===== src/rtl/dmem_timer_pkg.sv =====
// Shared definitions for the data-memory-mapped machine timer:
// access-size encodings, register offsets, ctrl bit layout and a byte-merge helper.
package dmem_timer_pkg;

  // RW_type[1:0] access sizes (RISC-V funct3 low bits); RW_type[2] selects zero-extension
  localparam logic [1:0] SIZE_B = 2'b00;
  localparam logic [1:0] SIZE_H = 2'b01;
  localparam logic [1:0] SIZE_W = 2'b10;
  localparam int         ZEXT_BIT = 2;

  // Word index inside the 32-byte window (addr[4:2])
  localparam logic [2:0] IDX_MTIME_LO = 3'd0;
  localparam logic [2:0] IDX_MTIME_HI = 3'd1;
  localparam logic [2:0] IDX_CMP_LO   = 3'd2;
  localparam logic [2:0] IDX_CMP_HI   = 3'd3;
  localparam logic [2:0] IDX_CTRL     = 3'd4;

  localparam int          CTRL_EN_BIT    = 0;
  localparam int          CTRL_IE_BIT    = 1;
  localparam int          CTRL_PRESC_LSB = 8;
  localparam int          PRESC_W        = 8;
  localparam logic [31:0] CTRL_MASK      = 32'h0000_FF03;

  localparam logic [63:0] CMP_RESET = 64'hFFFF_FFFF_FFFF_FFFF;

  // Decoded store lanes: which bytes change and the lane-replicated data
  typedef struct packed {
    logic [3:0]  be;
    logic [31:0] data;
  } lane_wr_t;

  function automatic logic [31:0] merge_bytes(input logic [31:0] old_val,
                                              input logic [31:0] new_val,
                                              input logic [3:0]  be);
    logic [31:0] r;
    r = old_val;
    for (int i = 0; i < 4; i++) begin
      if (be[i]) r[8*i +: 8] = new_val[8*i +: 8];
    end
    return r;
  endfunction

endpackage


===== src/rtl/dmem_timer_prescaler.sv =====
// Prescaler for the machine timer: produces one tick every PRESC+1 enabled cycles.
module dmem_timer_prescaler
  import dmem_timer_pkg::*;
(
  input  logic               clk,
  input  logic               reset,
  input  logic               en,
  input  logic [PRESC_W-1:0] presc,
  input  logic               clear,
  output logic               tick
);

  logic [PRESC_W-1:0] presc_cnt;

  assign tick = en && (presc_cnt == presc);

  // clear wins over counting so a ctrl store always restarts the period
  always_ff @(posedge clk or posedge reset) begin
    if (reset) begin
      presc_cnt <= '0;
    end else if (clear) begin
      presc_cnt <= '0;
    end else if (en) begin
      if (presc_cnt == presc) presc_cnt <= '0;
      else                    presc_cnt <= presc_cnt + 1'b1;
    end
  end

endmodule


===== src/rtl/dmem_timer.sv =====
// Machine timer responder on the single-cycle core's data-memory port:
// 64-bit mtime with prescaler, 64-bit mtimecmp, ctrl register, registered interrupt.
module dmem_timer
  import dmem_timer_pkg::*;
#(
  parameter logic [31:0] BASE_ADDR = 32'h0000_2000
) (
  input  logic        clk,
  input  logic        reset,
  input  logic        W_en,
  input  logic        R_en,
  input  logic [31:0] addr,
  input  logic [2:0]  RW_type,
  input  logic [31:0] din,
  output logic [31:0] dout,
  output logic        hit,
  output logic        timer_irq
);

  // Access semantics: there is no handshake. A load (R_en & hit) returns data
  // combinationally in the same cycle from pre-edge state; a store (W_en & hit)
  // commits on the rising edge. Both may occur in one cycle.

  logic [63:0] mtime;
  logic [63:0] mtimecmp;
  logic [31:0] mtimeh_shadow;
  logic [31:0] ctrl;

  logic [2:0]  reg_idx;
  logic [1:0]  lane;
  logic [1:0]  size;
  logic        aligned;
  lane_wr_t    lane_wr;
  logic [3:0]  wr_be;
  logic        wr_any;
  logic        wr_mtime_lo, wr_mtime_hi, wr_cmp_lo, wr_cmp_hi, wr_ctrl;
  logic        snap;
  logic        tick;
  logic [31:0] rd_word;
  logic [31:0] rd_data;
  logic [7:0]  rd_byte;
  logic [15:0] rd_half;

  assign reg_idx = addr[4:2];
  assign lane    = addr[1:0];
  assign size    = RW_type[1:0];
  assign hit     = (addr[31:5] == BASE_ADDR[31:5]);

  // Lane decode shared by loads and stores
  always_comb begin
    aligned      = 1'b0;
    lane_wr.be   = 4'b0000;
    lane_wr.data = din;
    case (size)
      SIZE_B: begin
        aligned      = 1'b1;
        lane_wr.be   = 4'b0001 << lane;
        lane_wr.data = {4{din[7:0]}};
      end
      SIZE_H: begin
        aligned      = ~lane[0];
        lane_wr.be   = lane[1] ? 4'b1100 : 4'b0011;
        lane_wr.data = {2{din[15:0]}};
      end
      SIZE_W: begin
        aligned      = (lane == 2'b00);
        lane_wr.be   = 4'b1111;
        lane_wr.data = din;
      end
      default: begin
        aligned      = 1'b0;
        lane_wr.be   = 4'b0000;
        lane_wr.data = din;
      end
    endcase
  end

  assign wr_be       = (W_en && hit && aligned) ? lane_wr.be : 4'b0000;
  assign wr_any      = |wr_be;
  assign wr_mtime_lo = wr_any && (reg_idx == IDX_MTIME_LO);
  assign wr_mtime_hi = wr_any && (reg_idx == IDX_MTIME_HI);
  assign wr_cmp_lo   = wr_any && (reg_idx == IDX_CMP_LO);
  assign wr_cmp_hi   = wr_any && (reg_idx == IDX_CMP_HI);
  assign wr_ctrl     = wr_any && (reg_idx == IDX_CTRL);

  // Any load touching the low mtime word freezes the high word for a later read
  assign snap = R_en && hit && (reg_idx == IDX_MTIME_LO);

  dmem_timer_prescaler u_prescaler (
    .clk   (clk),
    .reset (reset),
    .en    (ctrl[CTRL_EN_BIT]),
    .presc (ctrl[CTRL_PRESC_LSB +: PRESC_W]),
    .clear (wr_ctrl),
    .tick  (tick)
  );

  always_ff @(posedge clk or posedge reset) begin
    if (reset) begin
      mtime         <= '0;
      mtimeh_shadow <= '0;
      mtimecmp      <= CMP_RESET;
      ctrl          <= '0;
      timer_irq     <= 1'b0;
    end else begin
      // A store to either mtime word suppresses this cycle's tick
      if (wr_mtime_lo || wr_mtime_hi) begin
        if (wr_mtime_lo) mtime[31:0]  <= merge_bytes(mtime[31:0], lane_wr.data, wr_be);
        if (wr_mtime_hi) mtime[63:32] <= merge_bytes(mtime[63:32], lane_wr.data, wr_be);
      end else if (tick) begin
        mtime <= mtime + 64'd1;
      end

      if (wr_mtime_hi)  mtimeh_shadow <= merge_bytes(mtime[63:32], lane_wr.data, wr_be);
      else if (snap)    mtimeh_shadow <= mtime[63:32];

      if (wr_cmp_lo) mtimecmp[31:0]  <= merge_bytes(mtimecmp[31:0], lane_wr.data, wr_be);
      if (wr_cmp_hi) mtimecmp[63:32] <= merge_bytes(mtimecmp[63:32], lane_wr.data, wr_be);
      if (wr_ctrl)   ctrl            <= merge_bytes(ctrl, lane_wr.data, wr_be) & CTRL_MASK;

      timer_irq <= ctrl[CTRL_IE_BIT] && (mtime >= mtimecmp);
    end
  end

  always_comb begin
    rd_word = 32'h0;
    case (reg_idx)
      IDX_MTIME_LO: rd_word = mtime[31:0];
      IDX_MTIME_HI: rd_word = mtimeh_shadow;
      IDX_CMP_LO:   rd_word = mtimecmp[31:0];
      IDX_CMP_HI:   rd_word = mtimecmp[63:32];
      IDX_CTRL:     rd_word = ctrl;
      default:      rd_word = 32'h0;
    endcase
  end

  assign rd_byte = rd_word[{lane, 3'b000} +: 8];
  assign rd_half = lane[1] ? rd_word[31:16] : rd_word[15:0];

  always_comb begin
    rd_data = 32'h0;
    if (aligned) begin
      case (size)
        SIZE_B:  rd_data = RW_type[ZEXT_BIT] ? {24'h0, rd_byte} : {{24{rd_byte[7]}}, rd_byte};
        SIZE_H:  rd_data = RW_type[ZEXT_BIT] ? {16'h0, rd_half} : {{16{rd_half[15]}}, rd_half};
        SIZE_W:  rd_data = rd_word;
        default: rd_data = 32'h0;
      endcase
    end
  end

  assign dout = (R_en && hit) ? rd_data : 32'h0;

endmodule

===== config.mk =====
export PLATFORM = ihp-sg13g2
export DESIGN_NAME = dmem_timer
export DESIGN_NICKNAME = d
export VERILOG_FILES = /design/src/rtl/dmem_timer_pkg.sv /design/src/rtl/dmem_timer_prescaler.sv /design/src/rtl/dmem_timer.sv
export SDC_FILE = /design/constraint.sdc
export NUM_CORES = 1
export LEC_CHECK = 0
export BUFFER_PORTS_ARGS = -buffer_cell sg13g2_buf_2
export CAP_MARGIN = 10
export CELL_PAD_IN_SITES_DETAIL_PLACEMENT = 2
export CELL_PAD_IN_SITES_GLOBAL_PLACEMENT = 2
export CORE_UTILIZATION = 35
export CTS_BUF_LIST = sg13g2_buf_16
export CTS_CLUSTER_DIAMETER = 60
export DETAILED_ROUTE_END_ITERATION = 12
export PLACE_DENSITY_LB_ADDON = 0.1
export SLEW_MARGIN = 20
export SYNTH_ARGS = -nofsm -noshare
export SYNTH_HDL_FRONTEND = slang
export SYNTH_SLANG_ARGS = --single-unit

===== constraint.sdc =====
create_clock -name clk -period 7.75 [get_ports clk]
set_input_delay 1.1625 -clock clk [delete_from_list [all_inputs] [get_ports clk]]
set_output_delay 1.1625 -clock clk [all_outputs]
set_load 0.02 [all_outputs]

* Yosys cells after proc, flatten, opt, wreduce, memory -nomap -nowiden
Index checks and enable logic that the tools add are counted.
** Operators by class
- Add/subtract/negate cells :: 2
- Magnitude comparators :: 1
- Equal/unequal tests :: 14
- Shift operators :: 2
- Multiplexer cells :: 28
- Bitwise gates (word level) :: 1
- Reduce and logical (&&, ||, !) cells :: 34
** Operators with widths (number)
- two-way mux 32 bit :: 8
- one-hot mux 32 bit (5 select lines) :: 1
- two-way mux 64 bit :: 2
- one-hot mux 36 bit (3 select lines) :: 1
- one-hot mux 32 bit (3 select lines) :: 1
- two-way mux 8 bit :: 11
- adder 64 x 1 -> 64 bit (second input constant) :: 1
- >= comparator 64 bit :: 1
- variable part select 32 x 6 -> 8 bit :: 1
- == test 27 x 9 -> 1 bit (second input constant) :: 1
- AND reduction 2 bit :: 11
- two-way mux 16 bit :: 1
- != test 2 bit (second input constant) :: 6
- AND reduction 3 bit :: 4
- logical AND 1 bit :: 11
- adder 8 x 1 -> 8 bit (second input constant) :: 1
- == test 8 bit :: 1
- two-way mux 4 bit :: 2
- == test 3 x 2 -> 1 bit (second input constant) :: 2
- nonzero test 2 bit :: 3
- zero test 2 bit :: 2
- OR reduction 4 bit :: 1
- << shifter 1 x 2 -> 4 bit (first input constant) :: 1
- == test 3 x 1 -> 1 bit (second input constant) :: 1
- other kinds (7) :: 7
** Storage, ports and cells
- Register bits :: 179
- Input bits :: 71
- Output and inout port bits :: 34
- Word-level logic and storage cells :: 100

* Depth between registers and ports, before layout
Gate-level depths: netlist of run 1.
- Depth in word-level cells :: 9
- Mapped depth :: 14

* Modules after synthesis
From an unflattened synthesis of run 1, not the netlist that was laid out.
** Unflattened totals
- Cells, all modules :: 1674
- Area, all modules :: 22713.2 µm²
** Modules (own cells, without submodules)
- dmem_timer :: instances 1, cells an instance 1627, area each 21855.0 µm², sequential area each 8377.1 µm²
- dmem_timer_prescaler :: instances 1, cells an instance 47, area each 858.2 µm², sequential area each 391.9 µm²

* Worst setup path after synthesis of run 1
Ideal clock, no wire load.
- Path kind :: in2out
- Start :: input port addr[9]
- End :: output port dout[21]
- Arrival :: 2.497 ns
- Required time :: 6.588 ns
- Setup slack :: 4.090 ns
- Stages :: 10
- Buffers on the path :: 4
- Cell sequence :: nor4_1 -> nand4_1 -> nor3_1 -> buf_4 -> nand3b_1 -> buf_4 -> or2_1 -> buf_2 -> buf_2 -> o21ai_1
** On the way
- Cells in the longest elaborated chain, start to end :: 3
** RTL lines
- start: declaration :: line dmem_timer.sv:12 : input logic [31:0] addr,
- == test 27 x 9 -> 1 bit :: line dmem_timer.sv:47 : assign hit = (addr[31:5] == BASE_ADDR[31:5]);
- via hit :: line dmem_timer.sv:16 : output logic hit,
- logical AND 1 bit :: line dmem_timer.sv:152 : assign dout = (R_en && hit) ? rd_data : 32'h0;
- two-way mux 32 bit :: line dmem_timer.sv:152
- end: declaration :: line dmem_timer.sv:15 : output logic [31:0] dout,
The timed path passes the listed nets, and every way through them passes these cells.

* Final worst setup path of run 1
- Start :: input port addr[2]
- End :: output port dout[23]
** On the way
- Cells in the longest elaborated chain, start to end :: 7
- Elaborated cells on any way between the ends :: 13
- Those cells by class :: eq/ne: 4; shift: 1; mux: 7; reduce/logical: 1
** RTL lines
- == test 3 bit, or another cell as far along :: line dmem_timer.sv:127 : case (reg_idx)
- one-hot mux 32 bit (5 select lines) (*) :: line dmem_timer.sv:127
- variable part select 32 x 6 -> 8 bit / two-way mux 16 bit (equally long branches) :: line dmem_timer.sv:137, dmem_timer.sv:138
- two-way mux 32 bit (on tied branches) :: line dmem_timer.sv:144, dmem_timer.sv:145
- one-hot mux 32 bit (3 select lines) (*) :: line dmem_timer.sv:143 : case (size)
- two-way mux 32 bit (*) :: line dmem_timer.sv:142 : if (aligned) begin
- two-way mux 32 bit (*) :: line dmem_timer.sv:152
Every way passes the cells marked *; elsewhere a longest branch is shown, timed or not.

==> results.sh, run 1 <==
export IMPL_outcome="finished, violations left"
export IMPL_violations="max-fanout violations"
export IMPL_postSynthNetCount=1909
export IMPL_grt_max_degree=17
export IMPL_synth_mux_area_share_pct=4.75
export IMPL_rsz0062_at_grt="no"
export IMPL_hold_path_class="flip-flop to flip-flop"
export IMPL_synth_comb_area_leader="simple AND/OR/NAND/NOR gates"
export IMPL_fp_dieH_um=302
export IMPL_synth_seq_cells=179
export IMPL_fp_row_count=70
export IMPL_synthFlopType="dfrbpq_1"
export IMPL_clkPwrFrac_pct=49.0
export IMPL_drt_initial_drc_count=911
export IMPL_setup_violations=0
export IMPL_critPathKind="input port to output pin"
export IMPL_final_area_um2=26500
export IMPL_track_usage_pct=11.9
export IMPL_path_clk_slew_ns=0.02
export IMPL_cts_resized=0
export IMPL_ios=105
export IMPL_fin_nets=1933
export IMPL_grt_pass1_wl_mm=119
export IMPL_routed_wl_mm=84.0
export IMPL_cts_made_buffers=49
export IMPL_comb_power_share_pct=5.0
export IMPL_vias_per_cell=7.23
export IMPL_synth_area_top_cells="dfrbpq_1, o21ai_1, nand2_1"
export IMPL_htreeDepth=5
export IMPL_p_sw_mw=0.469
export IMPL_worst_r2r_path_depth=8
export IMPL_drive_gt1_share_pct=8.86
export IMPL_p_per_area_nw_per_um2=100
export IMPL_die_area_um2=91000
export IMPL_hold_buffers=0
export IMPL_ant_nets=0
export IMPL_drtPass1Iterations=4
export IMPL_finalSetupTns_ns=0
export IMPL_cellInternalPower_mw=2.18
export IMPL_synth_compound_area_share_pct=20.8
export IMPL_fp_coreArea_um2=70500
export IMPL_grt_pass1_vias=14000
export IMPL_pwr_share_seq_pct=46.0
export IMPL_synth_top_area_share_pct=35.2
export IMPL_start_kind="input port"
export IMPL_finalMaxSlewViolations=0
export IMPL_postCtsSetupBuffers=0
export IMPL_finalPower_mw=2.65
export IMPL_dpl_instance_area_um2=24200
export IMPL_synthSimpleGateAreaFrac_pct=23.2
export IMPL_power_leakage_nw=2840
export IMPL_worstHoldPathCells=2
export IMPL_synth_top_area_cell="dfrbpq_1"
export IMPL_slew_headroom_pct=69.2
export IMPL_fmax_mhz=211
export IMPL_portBuffers=104
export IMPL_wl_per_cell_um=44.8
export IMPL_place_inst=1811
export IMPL_worstPathArrival_ns=3.58
export IMPL_min_period_over_period_pct=61.1
export IMPL_critPathMaxFanout=8
export IMPL_tightest_slew_ns=0.771
export IMPL_grt_antenna_before_repair=0
export IMPL_ys_types=34
export IMPL_crit_required_ns=6.59
export IMPL_vias=13500
export IMPL_dp_hpwl_mm=67.6
export IMPL_synth_cells=1838
export IMPL_ctsLongestPathBuffers=3
export IMPL_syn_area_um2=24900
export IMPL_grt_overflow_total=0
export IMPL_place_congestion=0.505
export IMPL_synthToLayoutAreaGrowth_pct=6.60
export IMPL_cts_sinks=179
export IMPL_drv_fanout=1
export IMPL_tapCellCount=0
export IMPL_antenna_diode_count=0
export IMPL_initial_core_util_pct=35.3
export IMPL_netSwitchingFraction_pct=17.7
export IMPL_die_w_um=302
export IMPL_final_cells=1873
export IMPL_vdd_drop_max_mv=1.54
export IMPL_syn_avg_cell_area_um2=13.5
export IMPL_whs_ns=0.294
export IMPL_cts_tree="done"
export IMPL_end_kind="output pin"
export IMPL_hold_viol_final=0
export IMPL_cts_root_buf="buf_16"
export IMPL_clock_latency_ns=0.31
export IMPL_synth_xor_area_share_pct=2.68
export IMPL_drc=0
export IMPL_synth_seq_area_share_pct=35.2
export IMPL_min_period_ns=4.74
export IMPL_yosys_warnings=1
export IMPL_cap_viol_max_count=0
export IMPL_finalClockSkew_ns=0.0132
-- cells in the mapped netlist, types with 7 or more instances --
cell and instances:
mux2_1 42, nor2b_1 21, mux4_1 11, a221oi_1 62, and3_1 10, dfrbpq_1 179
and4_1 7, nand2_1 198, a21oi_1 110, nand3_1 34, buf_4 36, or4_1 24
buf_1 158, buf_8 10, and2_1 34, nand3b_1 7, xnor2_1 31, or2_1 27
nand2b_1 26, nor3_1 46, xor2_1 15, inv_1 112, a22oi_1 81, nor4_1 24
a21o_1 26, o21ai_1 228, nor2_1 151, buf_2 79, nand4_1 30
-- layer usage --
metal / vias to the layer above / GRT usage (%) / share of wire [%] / routed length, µm
Metal5: - / 0 / 0.074 / 62
Metal1: 6496 / - / - / -
Metal4: 6 / 0.894 / 4.2 / 3570
Metal3: 332 / 18.4 / 43 / 36000
Metal2: 6713 / 29.6 / 53 / 44400
-- metrics by stage --
step                      worst slack [ns]  utilization (%)
after floorplan                       3.34                -
after global placement                3.18             34.4
after detailed placement              3.05             34.4
after CTS                             3.05             37.6
after global routing                  2.88             37.6
final                                 3.01             37.6
-- flip-flops by register name, indices dropped and copies added, names as in the netlist --
name / flops
mtime: 64
mtimecmp: 64
mtimeh_shadow: 32
ctrl: 10
u_prescaler.presc_cnt: 8
timer_irq: 1
-- power groups by stage --
stage / registers, mW / clock network (mW) / logic, mW
3_5_place_dp: 1.23 / 0 / 0.130
5_1_grt: 1.22 / 1.35 / 0.142
3_3_place_gp: 1.23 / 0 / 0.129
6_report: 1.22 / 1.30 / 0.132
2_1_floorplan: 1.24 / 0 / 0.0735
4_1_cts: 1.22 / 1.31 / 0.131
-- kinds of logic after synthesis --
family                 Yosys count
AO/OA/AOI/OAI                  507
XOR/XNOR                        46
buffers and inverters          397
flip-flops                     179
multiplexers                    53
AND/OR/NAND/NOR                656
-- critical path, cell delays in order --
cell and delay (ns):
buf_2 0.11, buf_1 0.41, nand3b_1 0.47, buf_1 0.20, nor2_1 0.07, a21oi_1 0.04
nand2_1 0.14, mux4_1 0.24, a22oi_1 0.10, buf_1 0.17, buf_1 0.17, o21ai_1 0.15
buf_2 0.13
-- worst paths after layout --
path                              from                       end  slack, ns
min reg2reg                mtimecmp[4]               mtimecmp[4]       0.29
min                        mtimecmp[4]               mtimecmp[4]       0.29
max reg2reg                  mtime[20]                 mtime[49]       5.06
max in group asynchronous        reset  u_prescaler.presc_cnt[2]       5.13
min in group asynchronous        reset                 mtime[53]       1.15
max                            addr[2]                  dout[23]       3.01
-- final cells by class --
cell class                 count  area, µm²
inverter                     112        610
sequential                   179       8770
fill                        4843      44000
multi-input combinational   1262      12800
clock inverter                13       70.8
clock buffer                  49       2220
timing repair buffer         258       2060
-- cell usage in the layout (no fill, tap or decap) --
cell	synthesis	routed
and3_1	10	10
buf_16	2	49
nand2_1	198	198
buf_1	158	154
a221oi_1	62	62
buf_2	79	104
dfrbpq_1	179	179
nor2_1	151	151
o21ai_1	228	228
inv_1	112	125
a22oi_1	81	81
a21o_1	26	26
a21oi_1	110	110
nand3_1	34	34
xor2_1	15	15
or2_1	27	27
nor3_2	4	4
nand4_1	30	30
or3_1	4	4
and4_1	7	7
nor2b_1	21	21
xnor2_1	31	31
and2_1	34	34
or4_1	24	24
mux2_1	42	42
nor4_2	6	6
nand3b_1	7	7
nor4_1	24	24
nand2_2	3	3
nand2b_1	26	26
mux4_1	11	11
nor3_1	46	46
No activity file was read; power rests on OpenSTA's default activity.
==> inputs of run 2 (changes only) <==
- ABC_AREA: not set -> 1
- clock period: 7.75 -> 4.45 ns (I/O delays scaled with it)
==> run 2 against run 1 <==
Effect of this change:
- largest power group unchanged
- die area shrank 9.9%
- count of clock-buffer cells in the layout unchanged
- area after synthesis fell by 11%
- via count shrank 3.4%
- sequential power up 72%
- the flow still finishes with violations (max-fanout violations)
- highest routed layer unchanged
==> results.sh, run 2 <==
export IMPL_outcome="finished, violations left"
export IMPL_violations="max-fanout violations"
export IMPL_die_w_um=286
export IMPL_synth_mux_area_share_pct=0.0821
export IMPL_synth_compound_area_share_pct=24.6
export IMPL_post_place_ws_ns=0.365
export IMPL_postSynthNetCount=1844
export IMPL_cts_sinks=179
export IMPL_tapCellCount=0
export IMPL_grt_max_degree=17
export IMPL_drive_gt1_share_pct=8.46
export IMPL_hold_viol_final=0
export IMPL_worstHoldPathCells=2
export IMPL_syn_avg_cell_area_um2=12.5
export IMPL_rsz0062_at_grt="no"
export IMPL_min_period_ns=3.86
export IMPL_whs_ns=0.288
export IMPL_fillCellCount=4384
export IMPL_setup_violations=0
export IMPL_critPathKind="flip-flop to flip-flop"
export IMPL_synth_comb_area_leader="compound AO/OA/AOI/OAI gates"
export IMPL_finalMaxSlewViolations=0
export IMPL_yosys_warnings=1
export IMPL_fp_row_count=66
export IMPL_synthToLayoutAreaGrowth_pct=15.6
export IMPL_power_leakage_nw=2380
export IMPL_p_per_area_nw_per_um2=179
export IMPL_yosys_top_cells_count="inv_1, nand2_1, o21ai_1"
export IMPL_synthFlopType="dfrbpq_1"
export IMPL_htreeDepth=5
export IMPL_die_area_um2=82000
export IMPL_grt_antenna_before_repair=0
export IMPL_synth_top_area_cell="dfrbpq_1"
export IMPL_antenna_diode_count=0
export IMPL_place_congestion=0.512
export IMPL_drc=0
export IMPL_synth_seq_area_share_pct=39.7
export IMPL_layout_common_cells="inv_1, nand2_1, o21ai_1"
export IMPL_drv_fanout=1
export IMPL_portBuffers=104
export IMPL_grt_overflow_total=0
export IMPL_min_period_over_period_pct=86.8
export IMPL_worst_r2r_path_depth=19
export IMPL_clock_latency_ns=0.30
export IMPL_syn_area_um2=22100
export IMPL_slew_headroom_pct=73.1
export IMPL_synth_area_top_cells="dfrbpq_1, o21ai_1, nand2_1"
export IMPL_cts_tree="done"
export IMPL_synthSimpleGateAreaFrac_pct=23.4
export IMPL_fp_coreArea_um2=62500
export IMPL_postCtsSetupBuffers=0
export IMPL_fp_dieH_um=286
export IMPL_synth_xor_area_share_pct=1.97
export IMPL_worstPathArrival_ns=4.03
export IMPL_final_common_cell="inv_1"
export IMPL_vdd_drop_max_mv=5.53
export IMPL_cap_viol_max_count=0
export IMPL_drt_initial_drc_count=718
export IMPL_wl_per_cell_um=39.2
export IMPL_ant_nets=0
export IMPL_critPathMaxFanout=8
export IMPL_ios=105
export IMPL_vias=13100
export IMPL_cts_resized=0
export IMPL_hold_path_class="flip-flop to flip-flop"
export IMPL_ctsLongestPathBuffers=3
export IMPL_finalClockSkew_ns=0.00707
export IMPL_synth_seq_cells=179
export IMPL_initial_core_util_pct=35.4
export IMPL_synth_cells=1773
export IMPL_fmax_mhz=259
export IMPL_cts_root_buf="buf_16"
export IMPL_start_kind="flip-flop"
export IMPL_routed_wl_mm=77.3
export IMPL_fin_nets=2033
export IMPL_dp_hpwl_mm=63.5
export IMPL_grt_pass1_wl_mm=112
export IMPL_fin_ws_ns=0.587
export IMPL_drtPass1Iterations=5
export IMPL_end_kind="flip-flop"
export IMPL_path_clk_slew_ns=0.02
export IMPL_finalSetupTns_ns=0
export IMPL_ys_types=30
export IMPL_tightest_slew_ns=0.675
export IMPL_cts_made_buffers=49
export IMPL_top_regs="mtime: 64 flops, mtimecmp: 64 flops, mtimeh_shadow: 32 flops"
export IMPL_synth_top_area_share_pct=39.7
export IMPL_synth_most_common_cell="inv_1"
export IMPL_vias_per_cell=6.64
export IMPL_hold_buffers=0
export IMPL_grt_pass1_vias=14000
export IMPL_crit_required_ns=4.62
export IMPL_track_usage_pct=12.3
==> run 2: per-layer routing <==
layer | wire length (µm) | global-route usage, % | up-vias
Metal4 | 1840 | 0.0943 | 2
Metal3 | 35100 | 20.0 | 224
Metal1 | - | - | 6502
Metal5 | 33 | 0 | -
Metal2 | 40300 | 30.0 | 6363
==> run 2: final timing paths <==
kind                             startpoint                 to  slack [ns]
max in group asynchronous             reset       mtimecmp[39]        2.54
min in group asynchronous             reset  mtimeh_shadow[17]        0.83
worst min-delay path            mtimecmp[3]        mtimecmp[3]        0.29
worst min register to register  mtimecmp[3]        mtimecmp[3]        0.29
worst max-delay path               mtime[0]          mtime[55]        0.59
worst max register to register     mtime[0]          mtime[55]        0.59
==> run 2: cell type report <==
type,count,area (µm²),share of cell area [%]
inverter,263,1430,5.61
multi-input combinational,1225,11100,43.4
timing repair buffer,244,1970,7.72
sequential,179,8770,34.3
clock inverter,13,70.8,0.277
clock buffer,49,2220,8.70
==> run 2: worst max-delay path, cell delays in order (launching register included) <==
cell,delay (ns)
dfrbpq_1,0.23
nand3_1,0.23
nor3_2,0.19
nand4_1,0.35
nor3_2,0.17
nand4_1,0.24
nor3_2,0.27
nand4_1,0.26
nor3_2,0.32
nand4_1,0.19
buf_4,0.14
nor3_2,0.14
nand3_1,0.14
buf_1,0.22
nor4_2,0.26
nand2_1,0.13
nand2_1,0.06
nand3_1,0.08
nand2_1,0.06
o21ai_1,0.04
==> run 2: cells by family (layout without fill, tap and decap cells) <==
logic type / count (synthesis) / in the layout
multiplexers: 1 / 1
XOR/XNOR: 30 / 30
AND/OR/NAND/NOR: 628 / 628
AO/OA/AOI/OAI: 566 / 566
buffers and inverters: 369 / 569
flip-flops: 179 / 179
==> run 2: power by group <==
part / switching (mW) / total (mW) / internal, mW
Combinational: 0.154 / 0.204 / 0.0500
Sequential: 0.0000000563 / 2.10 / 2.10
Clock: 0.668 / 2.27 / 1.60
Total: 0.821 / 4.58 / 3.76
==> run 2: per-stage QoR <==
step | cells | utilization, % | power, mW | instance area [µm²]
after detailed placement | 1910 | 37.2 | 2.32 | 23200
after global placement | 1910 | 37.2 | 2.32 | 23200
after global routing | 1973 | 40.9 | 4.69 | 25500
after floorplan | 1773 | - | 2.22 | 22100
after CTS | 1972 | 40.8 | 4.59 | 25500
final | 1973 | 40.9 | 4.58 | 25500
==> inputs of run 3 (changes only) <==
--- a/config.mk
+++ b/config.mk
@@ -17,2 +17,3 @@
 export PLACE_DENSITY_LB_ADDON = 0.1
+export SKIP_CTS_REPAIR_TIMING = 1
 export SLEW_MARGIN = 20
--- a/constraint.sdc
+++ b/constraint.sdc
@@ -3,2 +3,2 @@
 set_output_delay 0.6675 -clock clk [all_outputs]
-set_load 0.02 [all_outputs]
+set_load 0.1 [all_outputs]
==> run 3 against run 2 <==
Effect of this change:
- the run still ends with max-fanout violations unresolved
- critical endpoint is now mtime[62]
- global-route usage is 0.052 points lower
- sequential share of layout area hardly changed
- via count is 1.8% higher
- fmax is 4.3% lower
- non-clock buffer count is 3 lower
- total power hardly changed
- clock skew hardly changed
- final area hardly changed
- flip-flop and latch count stayed put
==> results.sh, run 3 (synthesized netlist as in run 2, its figures left out) <==
export IMPL_final_area_um2=25500
export IMPL_setup_violations=0
export IMPL_start_kind="flip-flop"
export IMPL_cts_root_buf="buf_16"
export IMPL_die_area_um2=82000
export IMPL_track_usage_pct=12.3
export IMPL_pwr_share_seq_pct=45.9
export IMPL_min_period_over_period_pct=90.7
export IMPL_grt_max_degree=17
export IMPL_finalMaxSlewViolations=0
export IMPL_clock_latency_ns=0.30
export IMPL_cellInternalPower_mw=3.76
export IMPL_tapCellCount=0
export IMPL_tightest_slew_ns=0.594
export IMPL_synthToLayoutAreaGrowth_pct=15.4
export IMPL_drt_initial_drc_count=752
export IMPL_vias_per_cell=6.77
export IMPL_ios=105
export IMPL_worstPathArrival_ns=4.21
export IMPL_p_sw_mw=0.826
export IMPL_register_area_um2=8770
export IMPL_end_kind="flip-flop"
export IMPL_drive_gt1_share_pct=8.38
export IMPL_layout_common_cells="inv_1, nand2_1, o21ai_1"
export IMPL_grt_pass1_vias=14100
export IMPL_cts_sinks=179
export IMPL_grt_overflow_total=0
export IMPL_dpl_instance_area_um2=23200
export IMPL_rsz0062_at_grt="no"
export IMPL_initial_core_util_pct=35.4
export IMPL_vias=13300
export IMPL_critPathKind="flip-flop to flip-flop"
export IMPL_fp_coreArea_um2=62500
export IMPL_netSwitchingFraction_pct=18.0
export IMPL_fin_nets=2030
export IMPL_fmax_mhz=248
export IMPL_dp_hpwl_mm=63.3
export IMPL_grt_antenna_before_repair=0
export IMPL_htreeDepth=5
export IMPL_top_regs="mtime: 64 flops, mtimecmp: 64 flops, mtimeh_shadow: 32 flops"
export IMPL_fillCellCount=4387
export IMPL_vdd_drop_max_mv=6.81
export IMPL_critPathMaxFanout=8
export IMPL_portBuffers=104
export IMPL_min_period_ns=4.04
export IMPL_clkPwrFrac_pct=49.7
export IMPL_drtPass1Iterations=5
export IMPL_hold_viol_final=0
export IMPL_finalSetupTns_ns=0
export IMPL_crit_required_ns=4.63
export IMPL_comb_power_share_pct=4.4
export IMPL_path_clk_slew_ns=0.02
export IMPL_drc=0
export IMPL_finalClockSkew_ns=0.00727
export IMPL_final_common_cell="inv_1"
export IMPL_grt_pass1_wl_mm=112
export IMPL_slew_headroom_pct=76.3
export IMPL_ctsLongestPathBuffers=3
export IMPL_antenna_diode_count=0
export IMPL_place_congestion=0.509
export IMPL_violations="max-fanout violations"
export IMPL_ant_nets=0
export IMPL_cap_viol_max_count=0
export IMPL_cts_tree="done"
export IMPL_hold_path_class="flip-flop to flip-flop"
export IMPL_power_leakage_nw=2380
export IMPL_die_w_um=286
export IMPL_routed_wl_mm=76.9
export IMPL_fp_row_count=66
export IMPL_fp_dieH_um=286
export IMPL_outcome="finished, violations left"
export IMPL_drv_fanout=1
export IMPL_p_per_area_nw_per_um2=180
export IMPL_multi_input_area_um2=11100
export IMPL_wl_per_cell_um=39.0
export IMPL_cts_made_buffers=49
-- run 3: through the flow --
step	worst slack, ns	utilization, %	hold slack, ns	cells	total power, mW
CTS	0.324	40.8	0.290	1969	4.59
global route	0.126	40.8	0.303	1970	4.68
detailed placement	0.345	37.1	0.282	1907	2.32
global placement	0.577	37.1	0.279	1907	2.32
floorplan	0.323	-	0.256	1773	2.22
finish	0.414	40.8	0.287	1970	4.59
-- run 3: power groups by stage --
stage               combinational [mW]  sequential (mW)  clock (mW)
global placement                 0.198             2.12           0
CTS                              0.200             2.10        2.29
finish                           0.201             2.10        2.28
detailed placement               0.199             2.12           0
global route                     0.218             2.10        2.36
floorplan                       0.0869             2.14           0
-- run 3: worst paths after layout --
check / startpoint / endpoint / slack, ns / cells after the start
setup / recovery: mtime[1] / mtime[62] / 0.41 / 18
min in group asynchronous: reset / mtimecmp[25] / 0.79 / 2
hold / removal: mtimecmp[29] / mtimecmp[29] / 0.29 / 2
max in group asynchronous: reset / mtimecmp[41] / 2.50 / 6
hold reg to reg: mtimecmp[29] / mtimecmp[29] / 0.29 / 2
setup reg to reg: mtime[1] / mtime[62] / 0.41 / 18
-- run 3: cell type report --
class / instances / area share [%]
repair buffers: 241 / 7.62
multi-input cells: 1225 / 43.4
inverters: 263 / 5.62
clock inverters: 13 / 0.277
flip-flops and latches: 179 / 34.4
clock buffers: 49 / 8.71
-- run 3: layer usage --
layer / vias up / global-route usage (%) / wire, µm
Metal5: - / 0 / 6
Metal4: 2 / 0.220 / 2000
Metal3: 249 / 20.1 / 35300
Metal2: 6575 / 29.6 / 39600
Metal1: 6503 / - / -
-- run 3: critical path, stage by stage, from the launching register on --
cell and delay [ns]:
dfrbpq_1 0.22, nand3_1 0.19, nor3_2 0.19, nand4_1 0.36, nor3_2 0.15, nand4_1 0.25, nor3_2 0.35, nand4_1 0.27
nor3_2 0.23, nand4_1 0.20, buf_4 0.14, nor3_2 0.09, buf_1 0.27, nand4_1 0.37, nor3_2 0.27, nand2_2 0.09
xnor2_1 0.10, o21ai_1 0.10, nand2_1 0.06
